===== src/rtl/corr_readout_sched.sv =====
// Correlation readout scheduler: round-robin arbitration over cseen, bus reads of Cnt/Low/High, Status clear, record out.
// Build with OVERRUN_DETECT_EN defined to add sticky per-channel overrun flags (ovr, ovr_clr).
module corr_readout_sched #(
  parameter int NCH = 32,
  parameter logic [15:0] CORR_BASE = 16'h0600,
  localparam int CW = $clog2(NCH)
) (
  input  logic            clk,
  input  logic            rst,
  input  logic [NCH-1:0]  cseen,
  output logic            bus_req,
  input  logic            bus_gnt,
  output logic [31:0]     addr,
  output logic            read,
  output logic            write,
  output logic [31:0]     Wdata,
  input  logic [31:0]     Rdata,
  output logic            res_valid,
  input  logic            res_ready,
  output logic [CW-1:0]   res_chan,
  output logic [31:0]     res_cnt,
  output logic [63:0]     res_corr,
  output logic            busy,
  output logic [2:0]      state
`ifdef OVERRUN_DETECT_EN
  ,
  output logic [NCH-1:0]  ovr,
  input  logic            ovr_clr
`endif
);

  localparam logic [2:0] S_IDLE   = 3'd0;
  localparam logic [2:0] S_REQ    = 3'd1;
  localparam logic [2:0] S_RD_CNT = 3'd2;
  localparam logic [2:0] S_RD_LO  = 3'd3;
  localparam logic [2:0] S_RD_HI  = 3'd4;
  localparam logic [2:0] S_CLR    = 3'd5;
  localparam logic [2:0] S_OUT    = 3'd6;

  logic [2:0]     st;
  logic [CW-1:0]  chan;
  logic [CW-1:0]  rr;
  logic [CW-1:0]  win;
  logic [CW-1:0]  rr_next;
  logic [CW:0]    sum;
  logic [CW:0]    nx;
  logic           win_found;
  logic [NCH-1:0] inflight;
  logic [NCH-1:0] pending;
  logic [31:0]    cnt_q;
  logic [31:0]    lo_q;
  logic [31:0]    hi_q;
  logic [3:0]     off;
  logic           on_bus;

  assign pending = cseen & ~inflight;

  // Scan from the top so the lowest offset from rr is the last (winning) assignment.
  always_comb begin
    win       = '0;
    win_found = 1'b0;
    sum       = '0;
    for (int i = NCH - 1; i >= 0; i--) begin
      sum = {1'b0, rr} + (CW+1)'(i);
      if (sum >= (CW+1)'(NCH)) sum = sum - (CW+1)'(NCH);
      if (pending[sum[CW-1:0]]) begin
        win       = sum[CW-1:0];
        win_found = 1'b1;
      end
    end
  end

  assign nx      = {1'b0, win} + (CW+1)'(1);
  assign rr_next = (nx == (CW+1)'(NCH)) ? '0 : nx[CW-1:0];

  always_ff @(posedge clk or negedge rst) begin
    if (!rst) begin
      st       <= S_IDLE;
      chan     <= '0;
      rr       <= '0;
      inflight <= '0;
      cnt_q    <= '0;
      lo_q     <= '0;
      hi_q     <= '0;
    end else begin
      case (st)
        S_IDLE: if (|pending) st <= S_REQ;
        S_REQ: begin
          if (bus_gnt) begin
            if (win_found) begin
              chan     <= win;
              rr       <= rr_next;
              inflight <= NCH'(1) << win;
              st       <= S_RD_CNT;
            end else begin
              st <= S_IDLE;
            end
          end
        end
        S_RD_CNT, S_RD_LO, S_RD_HI, S_CLR: begin
          // Losing the grant mid-access abandons the event; cseen stays set so it is re-served.
          if (!bus_gnt) begin
            st       <= S_IDLE;
            inflight <= '0;
          end else begin
            case (st)
              S_RD_CNT: begin cnt_q <= Rdata; st <= S_RD_LO; end
              S_RD_LO:  begin lo_q  <= Rdata; st <= S_RD_HI; end
              S_RD_HI:  begin hi_q  <= Rdata; st <= S_CLR;   end
              default:  begin inflight <= '0; st <= S_OUT;   end
            endcase
          end
        end
        // Record stream: a transfer happens on a cycle with res_valid & res_ready both high;
        // res_valid never drops and the record never changes until that transfer.
        S_OUT: if (res_ready) st <= S_IDLE;
        default: st <= S_IDLE;
      endcase
    end
  end

  always_comb begin
    off = 4'h0;
    case (st)
      S_RD_LO: off = 4'h4;
      S_RD_HI: off = 4'h8;
      S_CLR:   off = 4'hC;
      default: off = 4'h0;
    endcase
  end

  assign on_bus    = (st == S_REQ) || (st == S_RD_CNT) || (st == S_RD_LO) ||
                     (st == S_RD_HI) || (st == S_CLR);
  assign bus_req   = on_bus;
  assign read      = bus_gnt && ((st == S_RD_CNT) || (st == S_RD_LO) || (st == S_RD_HI));
  assign write     = bus_gnt && (st == S_CLR);
  assign addr      = (read || write) ?
                     {16'h0000, CORR_BASE + {{(12-CW){1'b0}}, chan, 4'h0} + {12'h000, off}} : 32'h0;
  assign Wdata     = 32'h0;
  assign res_valid = (st == S_OUT);
  assign res_chan  = chan;
  assign res_cnt   = cnt_q;
  assign res_corr  = {hi_q, lo_q};
  assign busy      = (st != S_IDLE);
  assign state     = st;

`ifdef OVERRUN_DETECT_EN
  localparam int AGE_W = 13;
  localparam logic [AGE_W-1:0] AGE_LIM = 13'd4096;

  logic [NCH-1:0]   cseen_q;
  logic [NCH-1:0]   ovr_set;
  logic [AGE_W-1:0] age [NCH];

  // age reaching the limit means the flag has already waited 4096 cycles ungranted.
  always_comb begin
    ovr_set = '0;
    for (int c = 0; c < NCH; c++) begin
      ovr_set[c] = (cseen[c] && !cseen_q[c] && inflight[c]) ||
                   (cseen[c] && !inflight[c] && (age[c] == AGE_LIM));
    end
  end

  always_ff @(posedge clk or negedge rst) begin
    if (!rst) begin
      cseen_q <= '0;
      ovr     <= '0;
      for (int c = 0; c < NCH; c++) age[c] <= '0;
    end else begin
      cseen_q <= cseen;
      ovr     <= (ovr_clr ? '0 : ovr) | ovr_set;
      for (int c = 0; c < NCH; c++) begin
        if (!cseen[c] || inflight[c]) age[c] <= '0;
        else if (age[c] != AGE_LIM)   age[c] <= age[c] + 1'b1;
      end
    end
  end
`endif

endmodule


===== config.mk =====
export PLATFORM = asap7
export DESIGN_NAME = corr_readout_sched
export DESIGN_NICKNAME = d
export VERILOG_FILES = /design/src/rtl/corr_readout_sched.sv
export SDC_FILE = /design/constraint.sdc
export NUM_CORES = 1
export LEC_CHECK = 0
export BUFFER_PORTS_ARGS = -buffer_cell BUFx2_ASAP7_75t_R
export CAP_MARGIN = 30
export CORE_MARGIN = 2
export CORE_UTILIZATION = 54
export CORNER = WC
export DETAILED_ROUTE_END_ITERATION = 8
export PLACE_DENSITY_LB_ADDON = 0.2
export SYNTH_ARGS = -nofsm -noshare
export SYNTH_HDL_FRONTEND = slang
export SYNTH_SLANG_ARGS = --single-unit
export TNS_END_PERCENT = 10

===== constraint.sdc =====
# times in ps, capacitances in fF
create_clock -name clk -period 1120 [get_ports clk]
set_input_delay 280 -clock clk [delete_from_list [all_inputs] [get_ports clk]]
set_output_delay 280 -clock clk [all_outputs]
set_load 2 [all_outputs]

===== asap7_excerpts/config.mk =====
# Some lines of asap7/config.mk
# The design's config.mk overrides what is set with ?=.
export DONT_USE_CELLS          = *x1p*_ASAP7* *xp*_ASAP7*
export DONT_USE_CELLS          += SDF* ICG*
export IO_PLACER_H             ?= M4
export IO_PLACER_V             ?= M5
export MIN_ROUTING_LAYER       ?= M2
export MIN_CLK_ROUTING_LAYER   ?= M4
export MAX_ROUTING_LAYER       ?= M7

===== asap7_excerpts/tech.lef =====
# Some lines of asap7/lef/asap7_tech_1x_201209.lef
LAYER M1
  TYPE ROUTING ;
  DIRECTION VERTICAL ;
  PITCH 0.036 ;
  WIDTH 0.018 ;
END M1
LAYER M2
  TYPE ROUTING ;
  DIRECTION HORIZONTAL ;
  WIDTH 0.018 ;
  PITCH 0.045 0.036 ;
END M2
LAYER M3
  TYPE ROUTING ;
  DIRECTION VERTICAL ;
  PITCH 0.036 ;
  WIDTH 0.018 ;
END M3
LAYER M4
  TYPE ROUTING ;
  DIRECTION HORIZONTAL ;
  PITCH 0.048 ;
  WIDTH 0.024 ;
END M4
LAYER M5
  TYPE ROUTING ;
  DIRECTION VERTICAL ;
  PITCH 0.048 ;
  WIDTH 0.024 ;
END M5
LAYER M6
  TYPE ROUTING ;
  DIRECTION HORIZONTAL ;
  PITCH 0.064 ;
  WIDTH 0.032 ;
END M6
LAYER M7
  TYPE ROUTING ;
  DIRECTION VERTICAL ;
  PITCH 0.064 ;
  WIDTH 0.032 ;
  TYPE ROUTING ;
  DIRECTION VERTICAL ;
END M7
# Some lines of asap7/lef/asap7sc7p5t_28_R_1x_220121a.lef
SITE asap7sc7p5t
  CLASS CORE ;
  SIZE 0.054 BY 0.270 ;
END asap7sc7p5t

===== asap7_excerpts/setRC.tcl =====
# Some lines of asap7/setRC.tcl
# Resistance in kohm and capacitance in fF, per um of wire. Final timing uses extracted values instead.
set_layer_rc -layer M2 -resistance 4.62311E-02 -capacitance 1.84542E-01
set_layer_rc -layer M3 -resistance 3.63251E-02 -capacitance 1.53955E-01
set_layer_rc -layer M4 -resistance 2.03083E-02 -capacitance 1.89434E-01
set_layer_rc -layer M5 -resistance 1.93005E-02 -capacitance 1.71593E-01
set_layer_rc -layer M6 -resistance 1.18619E-02 -capacitance 1.76146E-01
set_layer_rc -layer M7 -resistance 1.25311E-02 -capacitance 1.47030E-01
set_wire_rc -signal -resistance 3.23151E-02 -capacitance 1.73323E-01
set_wire_rc -clock -resistance 5.13971E-02 -capacitance 1.44549E-01

===== asap7_excerpts/cells.lib =====
/* Excerpt of the cell library that the flow read, with its values unchanged. It holds, for a
   selection of cell families, the type with the most total area after synthesis of the first run.
   Some cells of the worst setup path after synthesis of the first run are included. Some of that
   path's arcs have their delay table, with only the index points near the path's slews and loads.
   Of an arc's conditions, only those that set its delay on the path are kept. Units and nominal
   conditions, the same in each file, are given once. Other cells, attributes and tables are
   omitted. */
/* asap7/lib/NLDM/asap7sc7p5t_AO_RVT_SS_nldm_211120.lib.gz */
library (asap7sc7p5t_AO_RVT_SS_nldm_211120) {
  delay_model : table_lookup;
  capacitive_load_unit (1,ff);
  leakage_power_unit : "1pW";
  time_unit : "1ps";
  voltage_unit : "1V";
  nom_temperature : 100;
  nom_voltage : 0.63;
  operating_conditions (PVT_0P63V_100C) {
    process : 1;
    temperature : 100;
    voltage : 0.63;
  }
  lu_table_template (delay_template_7x7_x1) {
    variable_1 : input_net_transition;
    variable_2 : total_output_net_capacitance;
  }
  cell (AO21x1_ASAP7_75t_R) {
    area : 0.08748;
    leakage_power () {
      value : 1595.57;
    }
    pin (Y) {
      direction : output;
      function : "(A1 * A2) + (B)";
    }
    pin (A1) {
      direction : input;
      capacitance : 0.514506;
      rise_capacitance : 0.514506;
      fall_capacitance : 0.50706;
    }
    pin (A2) {
      direction : input;
      capacitance : 0.528252;
      rise_capacitance : 0.528014;
      fall_capacitance : 0.528252;
    }
    pin (B) {
      direction : input;
      capacitance : 0.529141;
      rise_capacitance : 0.525341;
      fall_capacitance : 0.529141;
    }
  }
  cell (AOI21x1_ASAP7_75t_R) {
    area : 0.11664;
    pin (Y) {
      direction : output;
      function : "(!A1 * !B) + (!A2 * !B)";
      timing () {
        related_pin : "A1";
        timing_sense : negative_unate;
        timing_type : combinational;
        cell_rise (delay_template_7x7_x1) {
          index_1 ("10, 20, 40");
          index_2 ("1.44, 2.88, 5.76");
          values ( \
            "20.5111, 29.8034, 48.1686", \
            "22.9073, 32.2839, 50.7573", \
            "27.2015, 37.0366, 55.6323" \
          );
        }
      }
    }
    pin (A1) {
      direction : input;
      capacitance : 1.02945;
      rise_capacitance : 1.02081;
      fall_capacitance : 1.02945;
    }
    pin (A2) {
      direction : input;
      capacitance : 0.885352;
      rise_capacitance : 0.885352;
      fall_capacitance : 0.883103;
    }
    pin (B) {
      direction : input;
      capacitance : 1.06635;
      rise_capacitance : 1.06635;
      fall_capacitance : 1.06424;
    }
  }
}
/* asap7/lib/NLDM/asap7sc7p5t_INVBUF_RVT_SS_nldm_220122.lib.gz */
library (asap7sc7p5t_INVBUF_RVT_SS_nldm_211120) {
  lu_table_template (delay_template_7x7_x1) {
    variable_1 : input_net_transition;
    variable_2 : total_output_net_capacitance;
  }
  cell (BUFx2_ASAP7_75t_R) {
    area : 0.0729;
    leakage_power () {
      value : 1885.9;
    }
    pin (Y) {
      direction : output;
      function : "A";
      timing () {
        related_pin : "A";
        timing_sense : positive_unate;
        timing_type : combinational;
        cell_rise (delay_template_7x7_x1) {
          index_1 ("5, 10, 20");
          index_2 ("1.44, 2.88");
          values ( \
            "24.4071, 29.7048", \
            "26.3042, 31.6256", \
            "29.897, 35.1704" \
          );
        }
      }
    }
    pin (A) {
      direction : input;
      capacitance : 0.5065;
      rise_capacitance : 0.5065;
      fall_capacitance : 0.506375;
    }
  }
}
/* asap7/lib/NLDM/asap7sc7p5t_OA_RVT_SS_nldm_211120.lib.gz */
library (asap7sc7p5t_OA_RVT_SS_nldm_211120) {
  lu_table_template (delay_template_7x7_x1) {
    variable_1 : input_net_transition;
    variable_2 : total_output_net_capacitance;
  }
  cell (OA211x2_ASAP7_75t_R) {
    area : 0.11664;
    leakage_power () {
      value : 2244.72;
    }
    pin (Y) {
      direction : output;
      function : "(A1 * B * C) + (A2 * B * C)";
      timing () {
        related_pin : "B";
        timing_sense : positive_unate;
        timing_type : combinational;
        when : "(A1 * A2 * C)";
        cell_fall (delay_template_7x7_x1) {
          index_1 ("20, 40, 80, 160");
          index_2 ("1.44, 2.88");
          values ( \
            "57.5715, 63.7942", \
            "64.5959, 70.8144", \
            "79.7972, 85.8514", \
            "105.545, 112.206" \
          );
        }
      }
    }
    pin (A1) {
      direction : input;
      capacitance : 0.452518;
      rise_capacitance : 0.450054;
      fall_capacitance : 0.452518;
    }
    pin (A2) {
      direction : input;
      capacitance : 0.481403;
      rise_capacitance : 0.481403;
      fall_capacitance : 0.480953;
    }
    pin (B) {
      direction : input;
      capacitance : 0.364942;
      rise_capacitance : 0.364942;
      fall_capacitance : 0.359935;
    }
    pin (C) {
      direction : input;
      capacitance : 0.375156;
      rise_capacitance : 0.375156;
      fall_capacitance : 0.368269;
    }
  }
}
/* asap7/lib/NLDM/asap7sc7p5t_SEQ_RVT_SS_nldm_220123.lib */
library (asap7sc7p5t_SEQ_RVT_SS_nldm_220123) {
  cell (DFFASRHQNx1_ASAP7_75t_R) {
    area : 0.37908;
    leakage_power () {
      value : 4004.39;
    }
    pin (QN) {
      direction : output;
      function : "IQN";
    }
    pin (CLK) {
      direction : input;
      capacitance : 0.433982;
      rise_capacitance : 0.433982;
      fall_capacitance : 0.433396;
    }
    pin (D) {
      direction : input;
      capacitance : 0.527811;
      rise_capacitance : 0.527811;
      fall_capacitance : 0.521693;
    }
    pin (RESETN) {
      direction : input;
      capacitance : 0.704025;
      rise_capacitance : 0.704025;
      fall_capacitance : 0.701066;
    }
    pin (SETN) {
      direction : input;
      capacitance : 1.02641;
      rise_capacitance : 1.02641;
      fall_capacitance : 1.0259;
    }
    ff (IQN,IQNN) {
      clear : "!SETN";
      clocked_on : "CLK";
      next_state : "!D";
      preset : "!RESETN";
    }
  }
}
/* asap7/lib/NLDM/asap7sc7p5t_SIMPLE_RVT_SS_nldm_211120.lib.gz */
library (asap7sc7p5t_SIMPLE_RVT_SS_nldm_211120) {
  lu_table_template (delay_template_7x7_x1) {
    variable_1 : input_net_transition;
    variable_2 : total_output_net_capacitance;
  }
  cell (AND3x1_ASAP7_75t_R) {
    area : 0.08748;
    pin (Y) {
      direction : output;
      function : "(A * B * C)";
      timing () {
        related_pin : "C";
        timing_sense : positive_unate;
        timing_type : combinational;
        cell_rise (delay_template_7x7_x1) {
          index_1 ("5, 10");
          index_2 ("1.44, 2.88");
          values ( \
            "40.0659, 50.325", \
            "41.2775, 51.5243" \
          );
        }
      }
    }
    pin (A) {
      direction : input;
      capacitance : 0.548668;
      rise_capacitance : 0.547046;
      fall_capacitance : 0.548668;
    }
    pin (B) {
      direction : input;
      capacitance : 0.511133;
      rise_capacitance : 0.511133;
      fall_capacitance : 0.501984;
    }
    pin (C) {
      direction : input;
      capacitance : 0.510343;
      rise_capacitance : 0.510343;
      fall_capacitance : 0.499426;
    }
  }
  cell (NOR2x1_ASAP7_75t_R) {
    area : 0.08748;
    leakage_power () {
      value : 1352.53;
    }
    pin (Y) {
      direction : output;
      function : "(!A * !B)";
      timing () {
        related_pin : "A";
        timing_sense : negative_unate;
        timing_type : combinational;
        cell_fall (delay_template_7x7_x1) {
          index_1 ("20, 40, 80, 160");
          index_2 ("2.88, 5.76");
          values ( \
            "28.2535, 42.3532", \
            "35.9602, 49.8647", \
            "49.1963, 65.5221", \
            "68.5181, 90.6727" \
          );
        }
      }
    }
    pin (A) {
      direction : input;
      capacitance : 0.940205;
      rise_capacitance : 0.913092;
      fall_capacitance : 0.940205;
    }
    pin (B) {
      direction : input;
      capacitance : 0.955654;
      rise_capacitance : 0.955654;
      fall_capacitance : 0.953931;
    }
  }
  cell (OR2x2_ASAP7_75t_R) {
    area : 0.08748;
    pin (Y) {
      direction : output;
      function : "(A) + (B)";
      timing () {
        related_pin : "A";
        timing_sense : positive_unate;
        timing_type : combinational;
        cell_rise (delay_template_7x7_x1) {
          index_1 ("10, 20, 40, 80");
          index_2 ("1.44, 2.88");
          values ( \
            "28.418, 33.8042", \
            "32.0433, 37.4156", \
            "39.2447, 44.5833", \
            "50.5285, 55.9877" \
          );
        }
      }
    }
    pin (A) {
      direction : input;
      capacitance : 0.473034;
      rise_capacitance : 0.464643;
      fall_capacitance : 0.473034;
    }
    pin (B) {
      direction : input;
      capacitance : 0.486821;
      rise_capacitance : 0.486821;
      fall_capacitance : 0.485815;
    }
  }
}

; ---- Use of the excerpt's cells after synthesis of the first run
[synth_cells_by_type]
columns = lib_cell, n, total_area_um2
row1 = DFFASRHQNx1, 141, 53.450
row2 = AO21x1, 196, 17.146
row3 = NOR2x1, 133, 11.635
row4 = BUFx2, 136, 9.914
row5 = OA211x2, 81, 9.448
row6 = AND3x1, 85, 7.436
row7 = OR2x2, 36, 3.149
row8 = AOI21x1, 25, 2.916
row9 = types not in the excerpt (44), 787, 77.726
row10 = all cells, 1620, 192.820

; ---- Slew, load and delay along the worst setup path after synthesis of the first run
; Ideal clock, no wire load.
[synth_path_start]
path_type = input-to-reg
port_arrival_ps = 280.0
[synth_path_arcs]
columns = lib_cell, arc, edge_in_out, input_transition_ps, load_cap_fF, arc_delay_ps
row1 = AND3x1, C to Y, rise to rise, 0.0, 1.87, 41.9
row2 = AO21x1, B to Y, rise to rise, 36.3, 1.38, 34.2
row3 = OR2x2, A to Y, rise to rise, 26.3, 0.36, 30.3
row4 = OA211x2, B to Y, rise to rise, 10.5, 2.41, 44.8
row5 = OR3x1, C to Y, rise to rise, 29.4, 1.10, 31.3
row6 = AND3x1, A to Y, rise to rise, 21.8, 2.86, 52.9
row7 = NOR2x1, A to Y, rise to fall, 49.0, 3.76, 43.4
row8 = OA211x2, B to Y, fall to fall, 50.7, 0.37, 64.1
row9 = OA211x2, C to Y, fall to fall, 19.0, 0.37, 55.2
row10 = OA211x2, C to Y, fall to fall, 19.0, 0.53, 55.9
row11 = AO21x1, A2 to Y, fall to fall, 19.8, 0.51, 31.3
row12 = AO21x1, A1 to Y, fall to fall, 13.3, 1.54, 37.2
row13 = AOI21x1, A1 to Y, fall to rise, 23.1, 3.68, 38.2
row14 = AND3x1, B to Y, rise to rise, 62.6, 1.29, 51.2
row15 = AO32x1, A3 to Y, rise to rise, 29.1, 0.51, 36.7
row16 = BUFx2, A to Y, rise to rise, 19.0, 0.53, 26.2
[synth_path_end]
arrival_ps = 954.8
required_time_ps = 1086.7
slack_ps = 132.0

==> results_dict.tcl, run 1 <==
set metrics [dict create \
    diodes 0 \
    stdcell_area_um2 213 \
    tns_ps 0 \
    io_pins 241 \
    track_usage_pct 12.4 \
    routed_wl_um 5640 \
    grt_max_degree 77 \
    grt_pass1_wl_um 8340 \
    fin_crit_sh_pct 96.8 \
    required_ps 1214 \
    synth-simple-area-share_pct 28.6 \
    r2r_setup_slack_ps 35 \
    start_util_pct 55.1 \
    area_delta_synth_final_pct 10.7 \
    path_clk_slew_ps 24 \
    die_h_um 22.9 \
    slew_viol_final 0 \
    cts_resized 0 \
    yosysTopAreaCell "DFFASRHQNx1" \
    core_area_um2 350 \
    synth_seq_cells 141 \
    routabilityCongestion 0.667 \
    die_area_um2 524 \
    vias 16700 \
    layout_commonest_cell "BUFx2" \
    hold_class "reg2reg" \
    dr.pass1.iters 4 \
    netlist_instances 1620 \
    clockBufferDepth 2 \
    htreeDepth 4 \
    criticalPathCategory "reg2reg" \
    finClkSkew_ps 11.1 \
    multi_input_area_um2 118 \
    cts_buffers 17 \
    clock_sinks 141 \
    clk_latency_ps 128 \
    seq_area_um2 53.5 \
    period_minus_slack_ps 1085 \
    cts_setup_buffers 0 \
    synth_flop_cell "DFFASRHQNx1" \
    hold_violations 0 \
    rows 69 \
    avgViaCountPerCell 8.25 \
    critPathMaxFanout 64 \
    setup_viol 0 \
    avgSynthCellArea_um2 0.119 \
    maxCapViolCount 0 \
    final_cell_mix "BUFx2 (205), AO21x1 (196), INVx1 (164)" \
    arrival_ps 1179 \
    drive_above_1_share_pct 30.3 \
    rsz0062_at_grt "false" \
    globalRouteOverflowTotal 0 \
    layout.nets 1937 \
    synth_compound_area_share_pct 29.4 \
    tightestPinTransition_ps 233 \
    port_buffers 185 \
    drtIter0Drc 676 \
    synth_comb_area_leader "compound AO/OA/AOI/OAI gates" \
    die_w_um 22.9 \
    ant_nets 0 \
    status "completed" \
    ctsHoldBuffers 0 \
    cp-start-kind "register" \
    relSlewSlack_pct 27.2 \
    synthAdderAreaFrac_pct 0 \
    cts_tree "built" \
    synthArstFlopShare_pct 100 \
    clockRootBuffer "BUFx4" \
    dp_hpwl_um 4500 \
    max_freq_ghz 0.922 \
    nFillCells 1945 \
    crit_path_end_kind "register" \
    grt_pass1_vias 14400 \
    place_area_um2 207 \
    synth_top_area_share_pct 27.7 \
    yosys.area_share.xor_xnor_pct 3.01 \
    yosys_warnings 1 \
    synth-seq-area-share_pct 27.7 \
    synth_cell_type_count 52 \
    drc 0 \
    synth_area_um2 193 \
    synth.area.top_cells "DFFASRHQNx1 (28%), AO21x1 (8.9%), NOR2x1 (6.0%)" \
    drt-wirelength-per-cell_um 2.79 \
]
[worst max-delay path, stage by stage (launching register included)]
cell and delay [ps]:
DFFASRHQNx1 146, BUFx6f 91, AND3x1 79, AO21x1 42
OR2x2 35, OA211x2 49, OR3x1 36, AND3x1 63
NOR2x1 57, OA211x2 71, OA211x2 56, OA211x2 57
AO21x1 36, AO21x1 49, AOI21x1 49, AND5x1 76
AO21x2 30
[cells in the mapped netlist, drive strengths merged, types with 4 or more instances]
cell	instances
AO32	37
NAND2	76
OR3	109
OA33	5
INV	166
BUF	178
AOI221	4
OA21	58
AND3	85
OA211	81
AND2	79
OR2	36
AND4	16
AO211	7
DFFASRHQN	141
AO22	4
NOR3	12
NAND3	21
AO221	20
OR4	11
NOR2	134
AND5	8
AO21	198
OAI21	31
XNOR2	33
AOI211	18
OAI22	4
AO33	5
AOI21	25
[area by class of cell]
| type | count | share of cell area, % |
|---|---|---|
| clock buffers | 19 | 1.74 |
| clock inverters | 13 | 1.28 |
| inverters | 166 | 3.42 |
| multi-input cells | 1133 | 55.1 |
| flip-flops and latches | 141 | 25.0 |
| well taps | 138 | 1.89 |
| tie cells | 196 | 4.02 |
| repair buffers | 214 | 7.49 |
[routing by layer]
| metal | part of all wire [%] | up-vias | wire length [µm] | track usage [%] |
|---|---|---|---|---|
| M1 | - | 5924 | - | - |
| M2 | 32 | 8931 | 1780 | 26.6 |
| M3 | 47 | 1558 | 2670 | 24.4 |
| M4 | 16 | 240 | 896 | 5.79 |
| M5 | 5.0 | 6 | 284 | 3.94 |
| M6 | 0.053 | 0 | 3 | 0.0579 |
| M7 | 0 | - | 0 | 0 |
[kinds of logic after synthesis]
group / after synthesis
buffers and inverters: 344
AND/OR/NAND/NOR: 589
XOR/XNOR: 36
flip-flops: 141
AO/OA/AOI/OAI: 508
other: 2
[metrics by stage]
stage / setup WS (ps) / utilization [%] / cells / hold slack (ps)
finish: 35.3 / 61.0 / 2020 / 85.9
global route: 25.8 / 61.0 / 2020 / 89.3
CTS: 64.2 / 61.0 / 2020 / 86.6
detailed placement: 26.5 / 59.1 / 1988 / 85.2
global placement: 32.5 / 59.1 / 1988 / 84.9
floorplan: 132 / - / 1814 / 80.7
[state kept, by name (all words and copies together) (netlist names)]
register,cells
hi_q,32
inflight,32
lo_q,32
res_cnt,32
res_chan,5
rr,5
state,3
[worst paths after layout]
| kind | from | endpoint | cells after the start |
|---|---|---|---|
| worst max-delay path | rr[0]$_DFFE_PN0P_ | inflight[31]$_DFFE_PN0P_ | 16 |
| worst min-delay path | res_chan[3]$_DFFE_PN0P_ | res_chan[3]$_DFFE_PN0P_ | 1 |
| worst max register to register | rr[0]$_DFFE_PN0P_ | inflight[31]$_DFFE_PN0P_ | 16 |
| worst min register to register | res_chan[3]$_DFFE_PN0P_ | res_chan[3]$_DFFE_PN0P_ | 1 |
| max in group asynchronous | rst | lo_q[13]$_DFFE_PN0P_ | 2 |
| min in group asynchronous | rst | hi_q[8]$_DFFE_PN0P_ | 1 |
Power of run 1 is left out: the tool's default activity adds up to more than one toggle a clock period on the data nets, which glitch-free logic cannot reach.
==> run 2, diff against run 1 <==
CORE_ASPECT_RATIO = 1.1   (was default)
==> run 2 against run 1 <==
  * Register-to-register slack improved by 3 ps
  * First-iteration DRC count down 19%
  * Global-route usage hardly changed
  * Utilization up 0.070 points
  * Critical path depth did not move
  * Largest cell class unchanged
  * Non-clock buffer count is 2 higher
  * Final cell count is 0.40% higher
  * Design area fell by 0.33%
  * Via count down 0.91%
  * Clock skew decreased by 1.6 ps
  * Sequential share of layout area rose by 0.084 points
==> results_dict.tcl, run 2 (synthesis results as in run 1) <==
set metrics [dict create \
    crit_path_end_kind "register" \
    grt_max_degree 90 \
    required_ps 1208 \
    tightestPinTransition_ps 292 \
    hold_class "reg2reg" \
    drc 0 \
    diodes 0 \
    r2r_start "rr[0]$_DFFE_PN0P_" \
    hold_violations 0 \
    setup_viol 0 \
    htreeDepth 4 \
    rsz0062_at_grt "false" \
    cts_buffers 17 \
    port_buffers 185 \
    relSlewSlack_pct 8.76 \
    finClkSkew_ps 9.55 \
    ctsHoldBuffers 0 \
    period_minus_slack_ps 1082 \
    avgViaCountPerCell 8.14 \
    dp_hpwl_um 4530 \
    criticalPathCategory "reg2reg" \
    track_usage_pct 12.5 \
    clk_latency_ps 125 \
    die_w_um 22.0 \
    routed_wl_um 5600 \
    drt-wirelength-per-cell_um 2.76 \
    maxCapViolCount 0 \
    setup_ws_ps 38.1 \
    drtIter0Drc 549 \
    slew_viol_final 0 \
    routabilityCongestion 0.626 \
    clockBufferDepth 2 \
    r2r-end "inflight[1]$_DFFE_PN0P_" \
    use_m4_pct 5.91 \
    post-place-ws_ps 28.6 \
    globalRouteOverflowTotal 0 \
    cts_resized 0 \
    arrival_ps 1170 \
    rows 72 \
    fin_crit_sh_pct 96.6 \
    busiest_layer "M3" \
    final_cell_mix "BUFx2 (206), AO21x1 (196), INVx1 (164)" \
    use_m2_pct 25.5 \
    r2r_setup_slack_ps 38 \
    layout_commonest_cell "BUFx2" \
    io_pins 241 \
    grt_pass1_wl_um 8270 \
    die_h_um 23.8 \
    cts_tree "built" \
    die_area_um2 524 \
    grt_pass1_vias 14400 \
    vias 16500 \
    fin_util_pct 61.0 \
    area_delta_synth_final_pct 10.3 \
    reg2regPathDepth 16 \
    drive_above_1_share_pct 30.4 \
    tns_ps 0 \
    start_util_pct 55.3 \
    crit_start "rr[0]$_DFFE_PN0P_" \
    cp-endpoint "inflight[1]$_DFFE_PN0P_" \
    core_area_um2 349 \
    grtUsagem3_pct 25.6 \
    clockRootBuffer "BUFx4" \
    cp-start-kind "register" \
    path_clk_slew_ps 22 \
    max_freq_ghz 0.924 \
    dr.pass1.iters 4 \
    status "completed" \
    layout.nets 1939 \
    min_delay_path_depth 1 \
    clock_sinks 141 \
    cts_setup_buffers 0 \
    critPathMaxFanout 18 \
    ant_nets 0 \
]
-- run 2: cell types whose count changed in the layout (fill, tap and decap cells not counted), moves of 2 or more --
cell          delta
BUFx10           +4
CKINVDCx6p67     -3
INVx3            +3
INVx6            -3
CKINVDCx5p33     -2
-- run 2: metal layers --
layer / part of all wire [%] / wire (µm)
M3: 49 / 2720
M5: 5.2 / 290
M4: 16 / 878
M6: 0 / 0
M7: 0 / 0
M2: 30 / 1710
-- run 2: area by class of cell --
type	instances	area, µm²
clock buffers	25	4.78
tie cells	196	8.57
multi-input cells	1133	118
well taps	144	4.20
inverters	166	7.30
clock inverters	7	0.569
flip-flops and latches	141	53.5
repair buffers	216	16.2
fillers	1967	136
-- run 2: worst min path at each step --
stage	slack [ps]	endpoint	from
global route	88	res_chan[0]$_DFFE_PN0P_	res_chan[0]$_DFFE_PN0P_
CTS	86	res_chan[0]$_DFFE_PN0P_	res_chan[0]$_DFFE_PN0P_
floorplan	81	res_chan[0]$_DFFE_PN0P_	res_chan[0]$_DFFE_PN0P_
detailed placement	86	res_chan[0]$_DFFE_PN0P_	res_chan[0]$_DFFE_PN0P_
finish	85	res_chan[0]$_DFFE_PN0P_	res_chan[0]$_DFFE_PN0P_
global placement	84	res_chan[0]$_DFFE_PN0P_	res_chan[0]$_DFFE_PN0P_
-- run 2: critical path, cell delays in order (launching register included) --
cell and delay (ps):
DFFASRHQNx1 123, BUFx3 59, OR3x2 94, NAND2x1 114
OA211x2 76, NOR2x1 40, AO211x2 55, NAND2x2 42
AOI21x1 22, OA211x2 61, OA211x2 56, OA211x2 58
AO21x1 34, AO21x1 47, AOI21x1 49, AND2x2 59
AO32x1 44
-- run 2: metrics by stage --
| stage | hold WS (ps) | cells | cell area (µm²) |
|---|---|---|---|
| 2_1_floorplan | 80.7 | 1814 | 201 |
| 3_3_place_gp | 84.5 | 1996 | 207 |
| 3_5_place_dp | 86.1 | 1996 | 207 |
| 4_1_cts | 86.0 | 2028 | 213 |
| 5_1_grt | 88.3 | 2028 | 213 |
| 6_report | 84.8 | 2028 | 213 |
Power of run 2 is left out for the same reason.
==> run 3, diff against run 2 <==
CORE_UTILIZATION = 36   (was 54)
SLEW_MARGIN = 20   (was default)
==> run 3 against run 2 <==
  * Non-clock buffer count grew 9
  * Routed wire length grew 9.0%
  * Utilization shrank 20 points
  * Largest cell class unchanged
==> results_dict.tcl, run 3 (synthesis results as in run 1) <==
set metrics [dict create \
    r2r-end "inflight[31]$_DFFE_PN0P_" \
    wl_m2_um 2210 \
    vias 16600 \
    tightestPinTransition_ps 231 \
    rsz0062_at_grt "false" \
    track_usage_pct 9.59 \
    dp_hpwl_um 4910 \
    relSlewSlack_pct 28.0 \
    setup_ws_ps 34.4 \
    wl_m4_um 733 \
    r2r_start "rr[0]$_DFFE_PN0P_" \
    routed_wl_um 6100 \
    die_area_um2 737 \
    diodes 0 \
    path_clk_slew_ps 18 \
    holdPathEnd "res_chan[0]$_DFFE_PN0P_" \
    arrival_ps 1161 \
    min_from "res_chan[0]$_DFFE_PN0P_" \
    layout_commonest_cell "BUFx2" \
    htreeDepth 4 \
    clk_latency_ps 112 \
    wl_m3_um 2920 \
    stdcell_count 2071 \
    clockBufferDepth 2 \
    reg2regPathDepth 17 \
    layout.nets 1948 \
    period_minus_slack_ps 1086 \
    routabilityCongestion 0.654 \
    grt_pass1_vias 14400 \
    place_inst 2039 \
    criticalPathCategory "reg2reg" \
    final_cell_mix "BUFx2 (221), AO21x1 (196), INVx1 (164)" \
    avgViaCountPerCell 8.01 \
    ctsHoldBuffers 0 \
    critPathMaxFanout 14 \
    post-place-ws_ps 23.9 \
    fin_crit_sh_pct 96.9 \
    cts_resized 0 \
    rows 89 \
    grt_max_degree 74 \
    hold_class "reg2reg" \
    finClkSkew_ps 8.66 \
    required_ps 1196 \
    die_w_um 26.1 \
    setup_viol 0 \
    drive_above_1_share_pct 30.7 \
    min_delay_path_depth 1 \
    grt_pass1_wl_um 8810 \
    area_delta_synth_final_pct 12.0 \
    core_area_um2 528 \
    dr.pass1.iters 6 \
    globalRouteOverflowTotal 0 \
    maxCapViolCount 0 \
    clock_sinks 141 \
    clockRootBuffer "BUFx8" \
    drc 0 \
    crit_path_end_kind "register" \
    port_buffers 185 \
    io_pins 241 \
    r2r_setup_slack_ps 34 \
    die_h_um 28.3 \
    cts_tree "built" \
    hold_violations 0 \
    drt-wirelength-per-cell_um 2.95 \
    max_freq_ghz 0.921 \
    nFillCells 2807 \
    start_util_pct 36.5 \
    cts_buffers 17 \
    drtIter0Drc 599 \
    worst_hold_slack_ps 85.3 \
    tns_ps 0 \
    cts_setup_buffers 0 \
    cp-start-kind "register" \
    slew_viol_final 0 \
    ant_nets 0 \
    status "completed" \
]
-- run 3: changes by cell type in the layout (fill, tap and decap cells not counted) --
cell | previous run | this run
BUFx4 | 1 | 0
BUFx16f | 0 | 16
INVx4 | 2 | 0
BUFx10 | 20 | 4
BUFx8 | 3 | 1
BUFx2 | 206 | 221
INVx5 | 1 | 0
-- run 3: metal layers --
| layer | up-vias | GRT usage (%) |
|---|---|---|
| M1 | 5946 | - |
| M2 | 9173 | 21.4 |
| M3 | 1276 | 19.2 |
| M4 | 188 | 3.69 |
| M5 | 2 | 2.40 |
| M6 | 0 | 0 |
| M7 | - | 0 |
-- run 3: worst max path at each step --
stage,start,endpoint,cells after the start
global placement,cseen[31],inflight[31]$_DFFE_PN0P_,16
global route,rr[0]$_DFFE_PN0P_,inflight[31]$_DFFE_PN0P_,17
finish,rr[0]$_DFFE_PN0P_,inflight[31]$_DFFE_PN0P_,17
detailed placement,cseen[31],inflight[31]$_DFFE_PN0P_,16
CTS,rr[0]$_DFFE_PN0P_,inflight[31]$_DFFE_PN0P_,17
floorplan,cseen[29],inflight[23]$_DFFE_PN0P_,16
-- run 3: area by class of cell --
class                   count  area, µm²  share of cell area (%)
clock inverters             4      0.292                   0.135
tie cells                 196       8.57                    3.97
multi-input cells        1133        118                    54.5
repair buffers            225       16.9                    7.81
well taps                 178       5.19                    2.40
inverters                 166       7.30                    3.38
clock buffers              28       6.63                    3.07
flip-flops and latches    141       53.5                    24.8
-- run 3: worst max-delay path, cell delays in order (launching register included) --
cell	delay (ps)
DFFASRHQNx1	153
BUFx2	68
BUFx3	48
AND3x1	65
AO21x1	43
OR2x2	34
OA211x2	48
OR3x1	33
AND3x1	64
NOR2x1	60
OA211x2	73
OA211x2	56
OA211x2	57
AO21x1	37
AO21x1	49
AOI21x1	48
AND5x1	77
AO21x2	31
-- run 3: per-stage QoR --
step	util (%)	instance area, µm²
after floorplan	-	201
after global placement	39.6	209
after detailed placement	39.6	209
after CTS	40.9	216
after global routing	40.9	216
final	40.9	216
Power of run 3 is left out for the same reason.
